[src/rtl/pipe_skid_reg_if.sv]
// Handshake bundle between a pipeline stage register and its producer/consumer.
// Both sides use valid/ready: a transfer happens on a rising edge where valid and ready are both high.
interface pipe_skid_reg_if #(
    parameter int WIDTH = 32
);
    logic             in_valid;
    logic             in_ready;
    logic [WIDTH-1:0] in_data;
    logic             out_valid;
    logic             out_ready;
    logic [WIDTH-1:0] out_data;
    logic [1:0]       occupancy;

    // Surrounding logic: drives the producer side and the consumer's ready.
    modport master (
        output in_valid, in_data, out_ready,
        input  in_ready, out_valid, out_data, occupancy
    );

    // The stage register itself.
    modport slave (
        input  in_valid, in_data, out_ready,
        output in_ready, out_valid, out_data, occupancy
    );
endinterface

[src/rtl/pipe_skid_reg.sv]
// Inter-stage pipeline register with a valid/ready handshake, a 2-entry skid buffer,
// a registered in_ready and a synchronous flush.
module pipe_skid_reg #(
    parameter int               WIDTH          = 32,
    parameter logic [WIDTH-1:0] RESET_DATA     = {WIDTH{1'b0}},
    parameter bit               CLEAR_ON_FLUSH = 1'b1
) (
    input  logic                 clk,
    input  logic                 rst_n,
    input  logic                 flush,
    pipe_skid_reg_if.slave       bus,
    output logic [1:0]           state_o
);
    // State is fully implied by the two valid bits; (main=0, skid=1) is unreachable.
    typedef enum logic [1:0] {
        S_EMPTY = 2'b00,
        S_ONE   = 2'b01,
        S_FULL  = 2'b11
    } state_t;

    logic             main_valid_q, main_valid_d;
    logic [WIDTH-1:0] main_data_q,  main_data_d;
    logic             skid_valid_q, skid_valid_d;
    logic [WIDTH-1:0] skid_data_q,  skid_data_d;
    logic             in_ready_q,   in_ready_d;
    logic             in_accept;
    logic             out_accept;
    state_t           state;

    assign state      = state_t'({skid_valid_q, main_valid_q});
    assign in_accept  = bus.in_valid & in_ready_q;
    assign out_accept = main_valid_q & bus.out_ready;

    always_comb begin
        main_valid_d = main_valid_q;
        main_data_d  = main_data_q;
        skid_valid_d = skid_valid_q;
        skid_data_d  = skid_data_q;
        if (flush) begin
            // The offered payload is dropped; a consumer handshake simply empties the stage.
            main_valid_d = 1'b0;
            skid_valid_d = 1'b0;
            if (CLEAR_ON_FLUSH) begin
                main_data_d = RESET_DATA;
                skid_data_d = RESET_DATA;
            end
        end else begin
            case (state)
                S_EMPTY: begin
                    if (in_accept) begin
                        main_valid_d = 1'b1;
                        main_data_d  = bus.in_data;
                    end
                end
                S_ONE: begin
                    if (in_accept && out_accept) begin
                        main_data_d = bus.in_data;
                    end else if (in_accept) begin
                        skid_valid_d = 1'b1;
                        skid_data_d  = bus.in_data;
                    end else if (out_accept) begin
                        main_valid_d = 1'b0;
                    end
                end
                S_FULL: begin
                    if (out_accept) begin
                        main_data_d  = skid_data_q;
                        skid_valid_d = 1'b0;
                    end
                end
                default: begin
                    main_valid_d = 1'b0;
                    skid_valid_d = 1'b0;
                end
            endcase
        end
        // Ready depends only on next-state storage, so stalls never chain combinationally.
        in_ready_d = ~skid_valid_d;
    end

    always_ff @(posedge clk) begin
        if (!rst_n) begin
            main_valid_q <= 1'b0;
            skid_valid_q <= 1'b0;
            main_data_q  <= RESET_DATA;
            skid_data_q  <= RESET_DATA;
            in_ready_q   <= 1'b1;
        end else begin
            main_valid_q <= main_valid_d;
            skid_valid_q <= skid_valid_d;
            main_data_q  <= main_data_d;
            skid_data_q  <= skid_data_d;
            in_ready_q   <= in_ready_d;
        end
    end

    assign bus.in_ready  = in_ready_q;
    assign bus.out_valid = main_valid_q;
    assign bus.out_data  = main_data_q;
    assign bus.occupancy = {1'b0, main_valid_q} + {1'b0, skid_valid_q};
    assign state_o       = state;
endmodule

[src/flat_wrapper.sv]
// flat-port wrapper written by rule: the top's interface ports become plain ports
module pipe_skid_reg_flat 
#(
    parameter int               WIDTH          = 32,
    parameter logic [WIDTH-1:0] RESET_DATA     = {WIDTH{1'b0}},
    parameter bit               CLEAR_ON_FLUSH = 1'b1
)
  (clk, rst_n, flush, state_o, bus_in_valid, bus_in_data, bus_out_ready, bus_in_ready, bus_out_valid, bus_out_data, bus_occupancy);
  pipe_skid_reg_if #(.WIDTH(WIDTH)) bus_i ();
  input  logic clk;
  input  logic rst_n;
  input  logic flush;
  output logic [1:0] state_o;
  input wire logic [$bits(bus_i.in_valid)-1:0] bus_in_valid;
  input wire logic [$bits(bus_i.in_data)-1:0] bus_in_data;
  input wire logic [$bits(bus_i.out_ready)-1:0] bus_out_ready;
  output wire logic [$bits(bus_i.in_ready)-1:0] bus_in_ready;
  output wire logic [$bits(bus_i.out_valid)-1:0] bus_out_valid;
  output wire logic [$bits(bus_i.out_data)-1:0] bus_out_data;
  output wire logic [$bits(bus_i.occupancy)-1:0] bus_occupancy;
  assign bus_i.in_valid = bus_in_valid;
  assign bus_i.in_data = bus_in_data;
  assign bus_i.out_ready = bus_out_ready;
  assign bus_in_ready = bus_i.in_ready;
  assign bus_out_valid = bus_i.out_valid;
  assign bus_out_data = bus_i.out_data;
  assign bus_occupancy = bus_i.occupancy;
  pipe_skid_reg #(.WIDTH(WIDTH), .RESET_DATA(RESET_DATA), .CLEAR_ON_FLUSH(CLEAR_ON_FLUSH)) u_core (.clk(clk), .rst_n(rst_n), .flush(flush), .bus(bus_i), .state_o(state_o));
endmodule
[config.mk]
export PLATFORM = asap7
export DESIGN_NAME = pipe_skid_reg_flat
export DESIGN_NICKNAME = d
export VERILOG_FILES = /design/src/rtl/pipe_skid_reg_if.sv /design/src/rtl/pipe_skid_reg.sv /design/src/flat_wrapper.sv
export SDC_FILE = /design/constraint.sdc
export NUM_CORES = 1
export LEC_CHECK = 0
export BUFFER_PORTS_ARGS = -buffer_cell BUFx2_ASAP7_75t_R
export CORE_AREA = 1 1 10.8 11
export CORNER = TC
export CTS_BUF_LIST = BUFx16f_ASAP7_75t_R
export DETAILED_ROUTE_END_ITERATION = 8
export DIE_AREA = 0 0 11.8 12
export HOLD_SLACK_MARGIN = 6.0
export PLACE_DENSITY = 0.75
export SKIP_CTS_REPAIR_TIMING = 1
export SLEW_MARGIN = 25
export SYNTH_ARGS = -nofsm -noshare
export SYNTH_HDL_FRONTEND = slang
export SYNTH_SLANG_ARGS = --single-unit
[constraint.sdc]
# times in ps, capacitances in fF
create_clock -name clk -period 300 [get_ports clk]
set_clock_uncertainty 5 [all_clocks]
set_input_delay 15 -clock clk [delete_from_list [all_inputs] [get_ports clk]]
set_output_delay 15 -clock clk [all_outputs]
set_load 2 [all_outputs]
# Yosys cells after proc, flatten, opt, wreduce, memory -nomap -nowiden
# Cells that the tools add are included.
# totals
regBits,67
input_bits,37
output_inout_bits,38
wordCells,41
# classes
add_sub_neg,1
eq_ne,8
mux,14
bitwise_logic,6
reduce_logical,7
# op_table
cell,n
$mux W32,3
$pmux W32 S3,1
$mux W1,8
$ne A2 B1 Y1 const B,4
$pmux W1 S3,2
$reduce_and A5 Y1,1
$ne A2 B2 Y1 const B,2
$not A1 Y1,4
$reduce_and A4 Y1,1
$reduce_and A3 Y1,1
$reduce_bool A3 Y1,1
$add A1 B1 Y2,1
$and A1 B1 Y1,2
$eq A2 B1 Y1 const B,1
$eq A2 B2 Y1 const B,1
$logic_not A2 Y1,1
$reduce_or A2 Y1,1
$logic_and A1 B1 Y1,1

# Depth between registers and ports, before layout
# Gate-level depths: netlist of run 1.
# depth
depth_word,6
ltp_mapped,7
depth_no_buf,4

# Worst setup path before layout of run 1
# No wires, ideal clock.
# synth_path
path_kind,flip-flop to flip-flop
from,register u_core.skid_valid_q
to,register u_core.main_data_q[0] (netlist: u_core.bus.out_data[0])
setup_ps,20.1
arrival_time_ps,220.8
required_time_ps,274.9
path_slack_ps,54.1
stages_incl_launch_ff,7
path_buffers,2
period_less_slack_ps,245.9
cell_sequence,DFFHQNx1 NOR2x1 BUFx3 BUFx4f NAND2x1 OA21x2 OA211x2
# synth_between
elab_chain_len,3
elab_cells_between_ends,9
classes_between,eq/ne (5); mux (1); reduce/logical (3)
# synth_lines
element,line,text
from (decl),pipe_skid_reg.sv:23,"logic skid_valid_q, skid_valid_d;"
from (signal assigned),pipe_skid_reg.sv:90,skid_valid_q <= skid_valid_d;
"$eq A2 B2 Y1, or another cell as far along",pipe_skid_reg.sv:48,case (state)
$ne A2 B1 Y1 (no source line) / $reduce_bool A3 Y1 (equally long branches),-,
$reduce_and A4 Y1 (no source line),-,
to (signal assigned),pipe_skid_reg.sv:91,main_data_q <= main_data_d;
to (decl),pipe_skid_reg.sv:22,"logic [WIDTH-1:0] main_data_q, main_data_d;"
# Parallel ways exist; a longest one is shown, timed or not.
# A chain may end at the register's enable or synchronous reset.

# Worst setup path after layout of run 1
# layout_path
from,register u_core.skid_valid_q
to,register u_core.main_data_q[29] (netlist: u_core.bus.out_data[29])
# The elaborated chain is that of the path after synthesis.

==> results of run 1 <==
layout by cell type, fill, tap and decap left out, types with 2 or more instances in the layout:
master / count
OA211x2: 64
DFFHQNx1: 67
NAND2x1: 65
OR5x1: 2
NOR2x1: 3
INVx2: 4
OAI21x1: 32
BUFx16f: 9
BUFx2: 108
BUFx3: 8
INVx1: 37
OA21x2: 33
BUFx6f: 3
sequential cells by signal, summed over array words and instances, names as in the netlist:
register / cells
u_core.bus.out_data: 32
u_core.skid_valid_q: 1
u_core.skid_data_q: 32
u_core.bus.in_ready: 1
u_core.bus.out_valid: 1
power groups by stage:
stage | Combinational [mW] | Clock [mW] | Sequential (mW)
after CTS | 0.0661 | 0.326 | 0.283
final | 0.0725 | 0.324 | 0.283
after global routing | 0.0769 | 0.335 | 0.284
after global placement | 0.0657 | 0 | 0.289
after floorplan | 0.0505 | 0 | 0.288
after detailed placement | 0.0659 | 0 | 0.289
Yosys cell counts, drive strengths merged (2+ instances only):
master	n	area (sq um)
NAND2	65	5.69
NOR2	3	0.262
OA21	33	3.37
OR5	2	0.233
BUF	36	4.02
DFFHQN	67	19.5
INV	38	1.71
OAI21	32	3.73
OA211	64	7.46
kinds of logic after synthesis:
logic type                after synthesis  share of synthesized area (%)
DFF                                    67                           41.9
buffers and inverters                  74                           12.3
and+or+nand+nor                        72                           13.8
xor gates and xnor gates                1                          0.344
AOI/OAI and AO/OA                     131                           31.7
area by class of cell:
class | instances | area share (%)
well taps | 72 | 3.69
multi-input cells | 204 | 37.6
clock inverters | 5 | 0.538
repair buffers | 119 | 15.8
inverters | 38 | 3.00
flip-flops and latches | 67 | 34.3
clock buffers | 9 | 5.07
metal layers:
metal / global-route usage (%) / up-vias / wire length (um) / part of all wire [%]
M7: 0 / - / 0 / 0
M6: 0 / 0 / 0 / 0
M5: 3.34 / 0 / 41 / 5.0
M4: 3.35 / 39 / 82 / 10
M3: 13.0 / 160 / 371 / 46
M2: 15.4 / 1678 / 320 / 39
M1: - / 1353 / - / -
worst min path at each step:
stage | startpoint | to | cells after the start
final | bus_out_ready | u_core.bus.in_ready$_SDFF_PN1_ | 2
after global routing | bus_out_ready | u_core.bus.in_ready$_SDFF_PN1_ | 2
after CTS | bus_in_data[4] | u_core.skid_data_q[4]$_SDFFE_PP0P_ | 2
after detailed placement | flush | u_core.skid_valid_q$_SDFF_PN0_ | 3
after global placement | flush | u_core.skid_valid_q$_SDFF_PN0_ | 3
after floorplan | bus_in_data[30] | u_core.skid_data_q[30]$_SDFFE_PP0P_ | 1
stage by stage:
| stage | setup WS [ps] | instances |
|---|---|---|
| after CTS | 49.2 | 480 |
| after global placement | 50.9 | 466 |
| after detailed placement | 47.8 | 466 |
| after global routing | 31.6 | 514 |
| final | 40.2 | 514 |
| after floorplan | 54.1 | 345 |
==> results.md, run 1 <==
* Initial core utilization at between 40% and 50%
* Cells after synthesis at ~350
* Worst Hold Slack at roughly 6.2 ps
* Final Max Slew Viols at 0
* Routed WL at 815 um
* Setup_tns at 0 ps
* DIE AREA at approximately 140 sq um
* Final Util at ~60%
* GP Congestion at between 0.5 and 0.6
* Cell Area, Synth at between 40 and 50 sq um
* Worst slew pin tran at approximately 90 ps
* ANT nets after route at 0
* Via count at 3,230
* Root Buffer Master: BUFx16f
* Maximum buffer depth of the clock tree at 2
* Core area at 95.0 sq um
* Asr flop ratio synth at 0%
* Stages on worst setup path at 5
* CP startpoint: u_core.skid_valid_q$_SDFF_PN0_
* Die H at approximately 12 um
* Max-Slew Margin vs Limit at roughly 70%
* CTS tree: done
* Number of global-route vias before repair at slightly below 3,000
* Site Rows at 36
* Sequential power share at a little over two fifths
* Comb power frac at a little over a tenth
* Grt ovf at 0
* Final Hold Fails at 0
* Largest net degree at the start of global routing at 49
* Status: complete, no violations
* Delay-heaviest family, CP: flip-flops
* # fillers at 498
* Flop and latch count out of synthesis at 67
* RSZ-0062 raised after global routing: false
* Layout cell share with drive strength beyond 1 at 53.2%
* CTS Buf Count at 9
* Multi-input logic area at roughly 21 sq um
* Peak supply drop at roughly 5.8 mV
* Crit path max-delay cell type: DFFHQNx1
* Switching share of total power at between 20 and 25%
* First-pass GRT wire length at around 1.3 mm
* Sequential share of the synthesized area at 41.9%
* PD cells at roughly 12,000 nW/um^2
* IO Port Bufs at 74
* Hold crit path type: input port to flop
* Register-to-Register Path Depth at 5
* Initial drt markers at 74
* Post-DP Area at 51.3 sq um
* Nets at 476
* Clock transition at path regs at 10 ps
* Via/cell ratio at between 6 and 7
* Leakage at around 55 nW
* Critical path type: flop to flop
* Fin crit share at around 87%
* Critical Path Fanout Max at 48
* Overall power at 0.680 mW
* Syn_area_per_cell at around 0.14 sq um
* Setup crit end kind: flop
* Post-synth top flop: DFFHQNx1
* R2R Path Start: u_core.skid_valid_q$_SDFF_PN0_
* Slowest stage delay, CP at roughly 78 ps
* CP Data Required Time at ~330 ps
* Sw Pwr at approximately 0.15 mW
* CTS Sinks at between 60 and 70
* RR Endpoint: u_core.bus.out_data[29]$_SDFFE_PP0P_
* Clock power share at about 48%
* Synth warn at 1
* CP cell instances: NOR2x1 > BUFx6f > NAND2x1 > OA21x2 > OA211x2
* Detail Placement HPWL at between 500 and 600 um
* N_diodes at 0
* Library cells used by synthesis at 19
* CP endpoint: u_core.bus.out_data[29]$_SDFFE_PP0P_
* R2r setup slk at around 40 ps
* Clk Latency, worst-skew pair at between 40 and 50 ps
* F_max at ~3.8 GHz
* Max-Cap Viols at 0
* I/O Pins at between 70 and 80
* Register area at 19.5 sq um
* Startpoint Class: flop
* Final setup violation count at 0
* Final Cell Area at between 50 and 60 sq um
* Die width at 11.8 um
* Critical path arrival at 288 ps
* H-Tree Depth at 3
* Post-route DRC at 0
* Int Pwr at around 0.53 mW
* Synthesized net count at 382
* Critical path buffer and inverter count at 1
* Min Tclk post-route at 260 ps
* Tot GR Track Use at approximately 7%
* Synthesis-to-finish area growth at 22.1%
* 1st-pass router iterations at 3
* WL/cell at 1.59 um
No activity file was read; power rests on OpenSTA's default activity.
==> run 2: changes to the inputs <==
- PLACE_DENSITY: 0.75 -> not set
- PLACE_DENSITY_LB_ADDON: not set -> 0.3
==> results.md, run 2 (synthesis gave the netlist of run 1 again) <==
* Grt ovf at 0
* GP Congestion at ~0.5
* Number of global-route vias before repair at approximately 3,000
* Die width at around 12 um
* CTS Sinks at between 60 and 70
* Root Buffer Master: BUFx16f
* Layout cell share with drive strength beyond 1 at a little over half
* Startpoint Class: flop
* Max-Slew Margin vs Limit at 74.6%
* Via count at between 3,000 and 4,000
* Status: complete, no violations
* Clk Latency, worst-skew pair at approximately 46 ps
* Setup crit end kind: output port
* First-pass GRT wire length at ~1.3 mm
* I/O Pins at between 70 and 80
* Initial core utilization at between 40% and 50%
* CP Data Required Time at approximately 280 ps
* WL/cell at 1.56 um
* Clock transition at path regs at 10 ps
* RSZ-0062 raised after global routing: false
* Detail Placement HPWL at 547 um
* PD cells at 12,300 nW/um^2
* Critical path type: flop to output port
* IO Port Bufs at 74
* 1st-pass router iterations at 3
* H-Tree Depth at 3
* Worst Hold Slack at ~8.5 ps
* Worst slew pin tran at 81.3 ps
* Site Rows at 36
* Routed WL at ~800 um
* Worst slack, placed at around 44 ps
* Final worst slack at around 31 ps
* Final Util at 60.2%
* Worst hold stages at 2
* Max-Cap Viols at 0
* Core area at roughly 95 sq um
* Register area at 19.5 sq um
* # fillers at between 400 and 500
* Hold crit path type: input port to flop
* CTS tree: done
* Overall power at between 0.7 and 0.8 mW
* Most frequent cells in the layout: BUFx2, DFFHQNx1, NAND2x1
* Multi-input logic area at ~21 sq um
* Fin crit share at approximately nine tenths
* Post-route DRC at 0
* Tot GR Track Use at under 10%
* Peak supply drop at 5.84 mV
* CTS Buf Count at 9
* Register-to-Register Path Depth at 5
* Maximum buffer depth of the clock tree at 2
* Commonest non-fill, non-tap cell in the layout: BUFx2
* N_diodes at 0
* Leakage at ~55 nW
* Final setup violation count at 0
* Die H at about 12 um
* Via/cell ratio at approximately 6.3
* Initial drt markers at between 90 and 100
* Synthesis-to-finish area growth at 22.5%
* Setup_tns at 0 ps
* Final Hold Fails at 0
* Largest net degree at the start of global routing at 49
* ANT nets after route at 0
* Critical Path Fanout Max at 43
* DIE AREA at 142 sq um
* Critical path arrival at ~250 ps
* Min Tclk post-route at approximately 270 ps
* Final Max Slew Viols at 0
* F_max at 3.72 GHz
* Nets at about 480
## run 2: cell count changes in the layout (fill, tap and decap cells not counted), sizes merged
cell,previous run,this run
INV,43,44
## run 2: per-stage QoR
stage	instances	area (sq um)
6_report	515	57.2
3_5_place_dp	465	51.1
5_1_grt	515	57.2
4_1_cts	481	54.7
2_1_floorplan	345	46.6
3_3_place_gp	465	51.1
## run 2: path summary, 6_finish.rpt
check,endpoint,start,slack [ps]
worst max-delay path,bus_occupancy[1],u_core.skid_valid_q$_SDFF_PN0_,31
worst min register to register,u_core.bus.out_data[21]$_SDFFE_PP0P_,u_core.bus.out_data[21]$_SDFFE_PP0P_,77
worst min-delay path,u_core.bus.in_ready$_SDFF_PN1_,bus_out_ready,9
worst max register to register,u_core.skid_data_q[25]$_SDFFE_PP0P_,u_core.skid_valid_q$_SDFF_PN0_,42
## run 2: metal layers
metal  routed length, um  part of all wire (%)  vias to the layer above  GRT usage, %
M6                     0                     0                        0             0
M4                    81                    10                       44          3.06
M7                     0                     0                        -             0
M1                     -                     -                     1353             -
M5                    44                   5.5                        0          3.48
M3                   358                    45                      173          12.1
M2                   320                    40                     1677          15.6
## run 2: worst max-delay path, cell delays in order (launching register included)
cell	delay (ps)
DFFHQNx1	79
NOR2x1	31
BUFx6f	38
BUFx2	39
## run 2: final cells by class
type / count / share of cell area (%)
Tap cell: 72 / 3.67
Inverter: 38 / 2.98
Multi-Input combinational cell: 204 / 37.4
Timing Repair Buffer: 118 / 15.5
Clock inverter: 6 / 0.612
Sequential cell: 67 / 34.2
Clock buffer: 10 / 5.61
## run 2: report_power, final
| group | switching (mW) | total, mW | internal, mW |
|---|---|---|---|
| Sequential | 0.00604 | 0.283 | 0.277 |
| Combinational | 0.0327 | 0.0720 | 0.0392 |
| Clock | 0.118 | 0.350 | 0.232 |
==> run 3: changes to the inputs <==
- CTS_BUF_LIST: BUFx16f_ASAP7_75t_R -> BUFx2_ASAP7_75t_R
==> results.md, run 3 (synthesis gave the netlist of run 1 again) <==
* Status: complete, no violations
* Peak supply drop at 2.63 mV
* Commonest non-fill, non-tap cell in the layout: BUFx2
* Final setup violation count at 0
* RSZ-0062 raised after global routing: false
* Initial core utilization at between 40% and 50%
* Via/cell ratio at around 6.2
* R2r setup slk at between 15 and 20 ps
* ANT nets after route at 0
* Hold crit path type: input port to flop
* Max-Slew Margin vs Limit at about three quarters
* Final worst slack at approximately 17 ps
* Number of global-route vias before repair at about 3,000
* Min Tclk post-route at around 280 ps
* CTS Buf Count at 9
* Leakage at 55.2 nW
* Critical path type: flop to output port
* Most frequent cells in the layout: BUFx2, DFFHQNx1, NAND2x1
* Grt ovf at 0
* Critical Path Fanout Max at 43
* Clk Latency, worst-skew pair at between 60 and 70 ps
* Post-DP Area at slightly above 50 sq um
* Gr busiest metal: M2
* WL/cell at between 1.5 and 2 um
* Post-route DRC at 0
* Clock transition at path regs at 36 ps
* Site Rows at 36
* F_max at ~3.5 GHz
* Inst Count DP at 465
* Worst Hold Slack at 9.37 ps
* Nets at 526
* I/O Pins at between 70 and 80
* H-Tree Depth at 3
* Via count at around 3,500
* M3 GRT Util at roughly an eighth
* Global routing M4 resource utilization at 3.32%
* Final Cell Area at approximately 58 sq um
* GR Layer Usage M2 at 15.3%
* Worst slew pin tran at between 80 and 90 ps
* Max-Cap Viols at 0
* Final Hold Fails at 0
* Maximum buffer depth of the clock tree at 2
* CTS Sinks at 67
* Root Buffer Master: BUFx2
* PD cells at 8400 nW/um^2
* Largest net degree at the start of global routing at 49
* Post-Layout Cell Count at about 570
* CTS tree: done
* IO Port Bufs at 74
* N_diodes at 0
* First-pass GRT wire length at 1.29 mm
* Critical path arrival at approximately 260 ps
* Detail Placement HPWL at roughly 550 um
* Routed WL at roughly 860 um
* Final Max Slew Viols at 0
* Setup crit end kind: output port
* CP Data Required Time at between 200 and 300 ps
* Die H at between 10 and 15 um
* Overall power at roughly 0.5 mW
* Initial drt markers at 65
* GP Congestion at between 0.5 and 0.6
* Setup_tns at 0 ps
* Tot GR Track Use at between 6 and 7%
* Core area at between 90 and 100 sq um
* Startpoint Class: flop
* Final Util at about three fifths
* Fin crit share at 94.4%
* Synthesis-to-finish area growth at 25.2%
* 1st-pass router iterations at 2
* Die width at between 10 and 15 um
* DIE AREA at 142 sq um
* Layout cell share with drive strength beyond 1 at 58.1%
* Worst slack, placed at about 44 ps
## run 3: cell count changes in the layout (fill, tap and decap cells not counted), sizes merged
| cell | previous run | this run |
|---|---|---|
| BUF | 128 | 178 |
| INV | 44 | 45 |
## run 3: final cells by class
class	instances	area, sq um
multi-input combinational	204	21.4
timing repair buffer	169	12.6
clock buffer	9	0.656
fill	505	36.6
inverter	38	1.71
sequential	67	19.5
tap	72	2.10
clock inverter	7	0.437
## run 3: final timing paths
| check | from | endpoint | cells past startpoint |
|---|---|---|---|
| setup reg to reg | u_core.skid_valid_q$_SDFF_PN0_ | u_core.skid_data_q[0]$_SDFFE_PP0P_ | 6 |
| setup / recovery | u_core.skid_valid_q$_SDFF_PN0_ | bus_occupancy[1] | 3 |
| hold / removal | bus_in_data[20] | u_core.skid_data_q[20]$_SDFFE_PP0P_ | 4 |
| hold reg to reg | u_core.bus.out_data[21]$_SDFFE_PP0P_ | u_core.bus.out_data[21]$_SDFFE_PP0P_ | 2 |
## run 3: report_power, final
| group | total [mW] | internal, mW | switching (mW) |
|---|---|---|---|
| Sequential | 0.277 | 0.271 | 0.00605 |
| Combinational | 0.0811 | 0.0458 | 0.0353 |
| Clock | 0.132 | 0.0366 | 0.0956 |
## run 3: worst max-delay path, cell delays in order, from the launching register on
cell      delay (ps)
DFFHQNx1          86
NOR2x1            32
BUFx6f            44
BUFx2             35
## run 3: layer usage
| layer | share of wire [%] | up-vias | wire (um) |
|---|---|---|---|
| M1 | - | 1455 | - |
| M2 | 38 | 1828 | 327 |
| M3 | 47 | 192 | 404 |
| M4 | 10 | 46 | 88 |
| M5 | 5.0 | 0 | 43 |
| M6 | 0 | 0 | 0 |
| M7 | 0 | - | 0 |
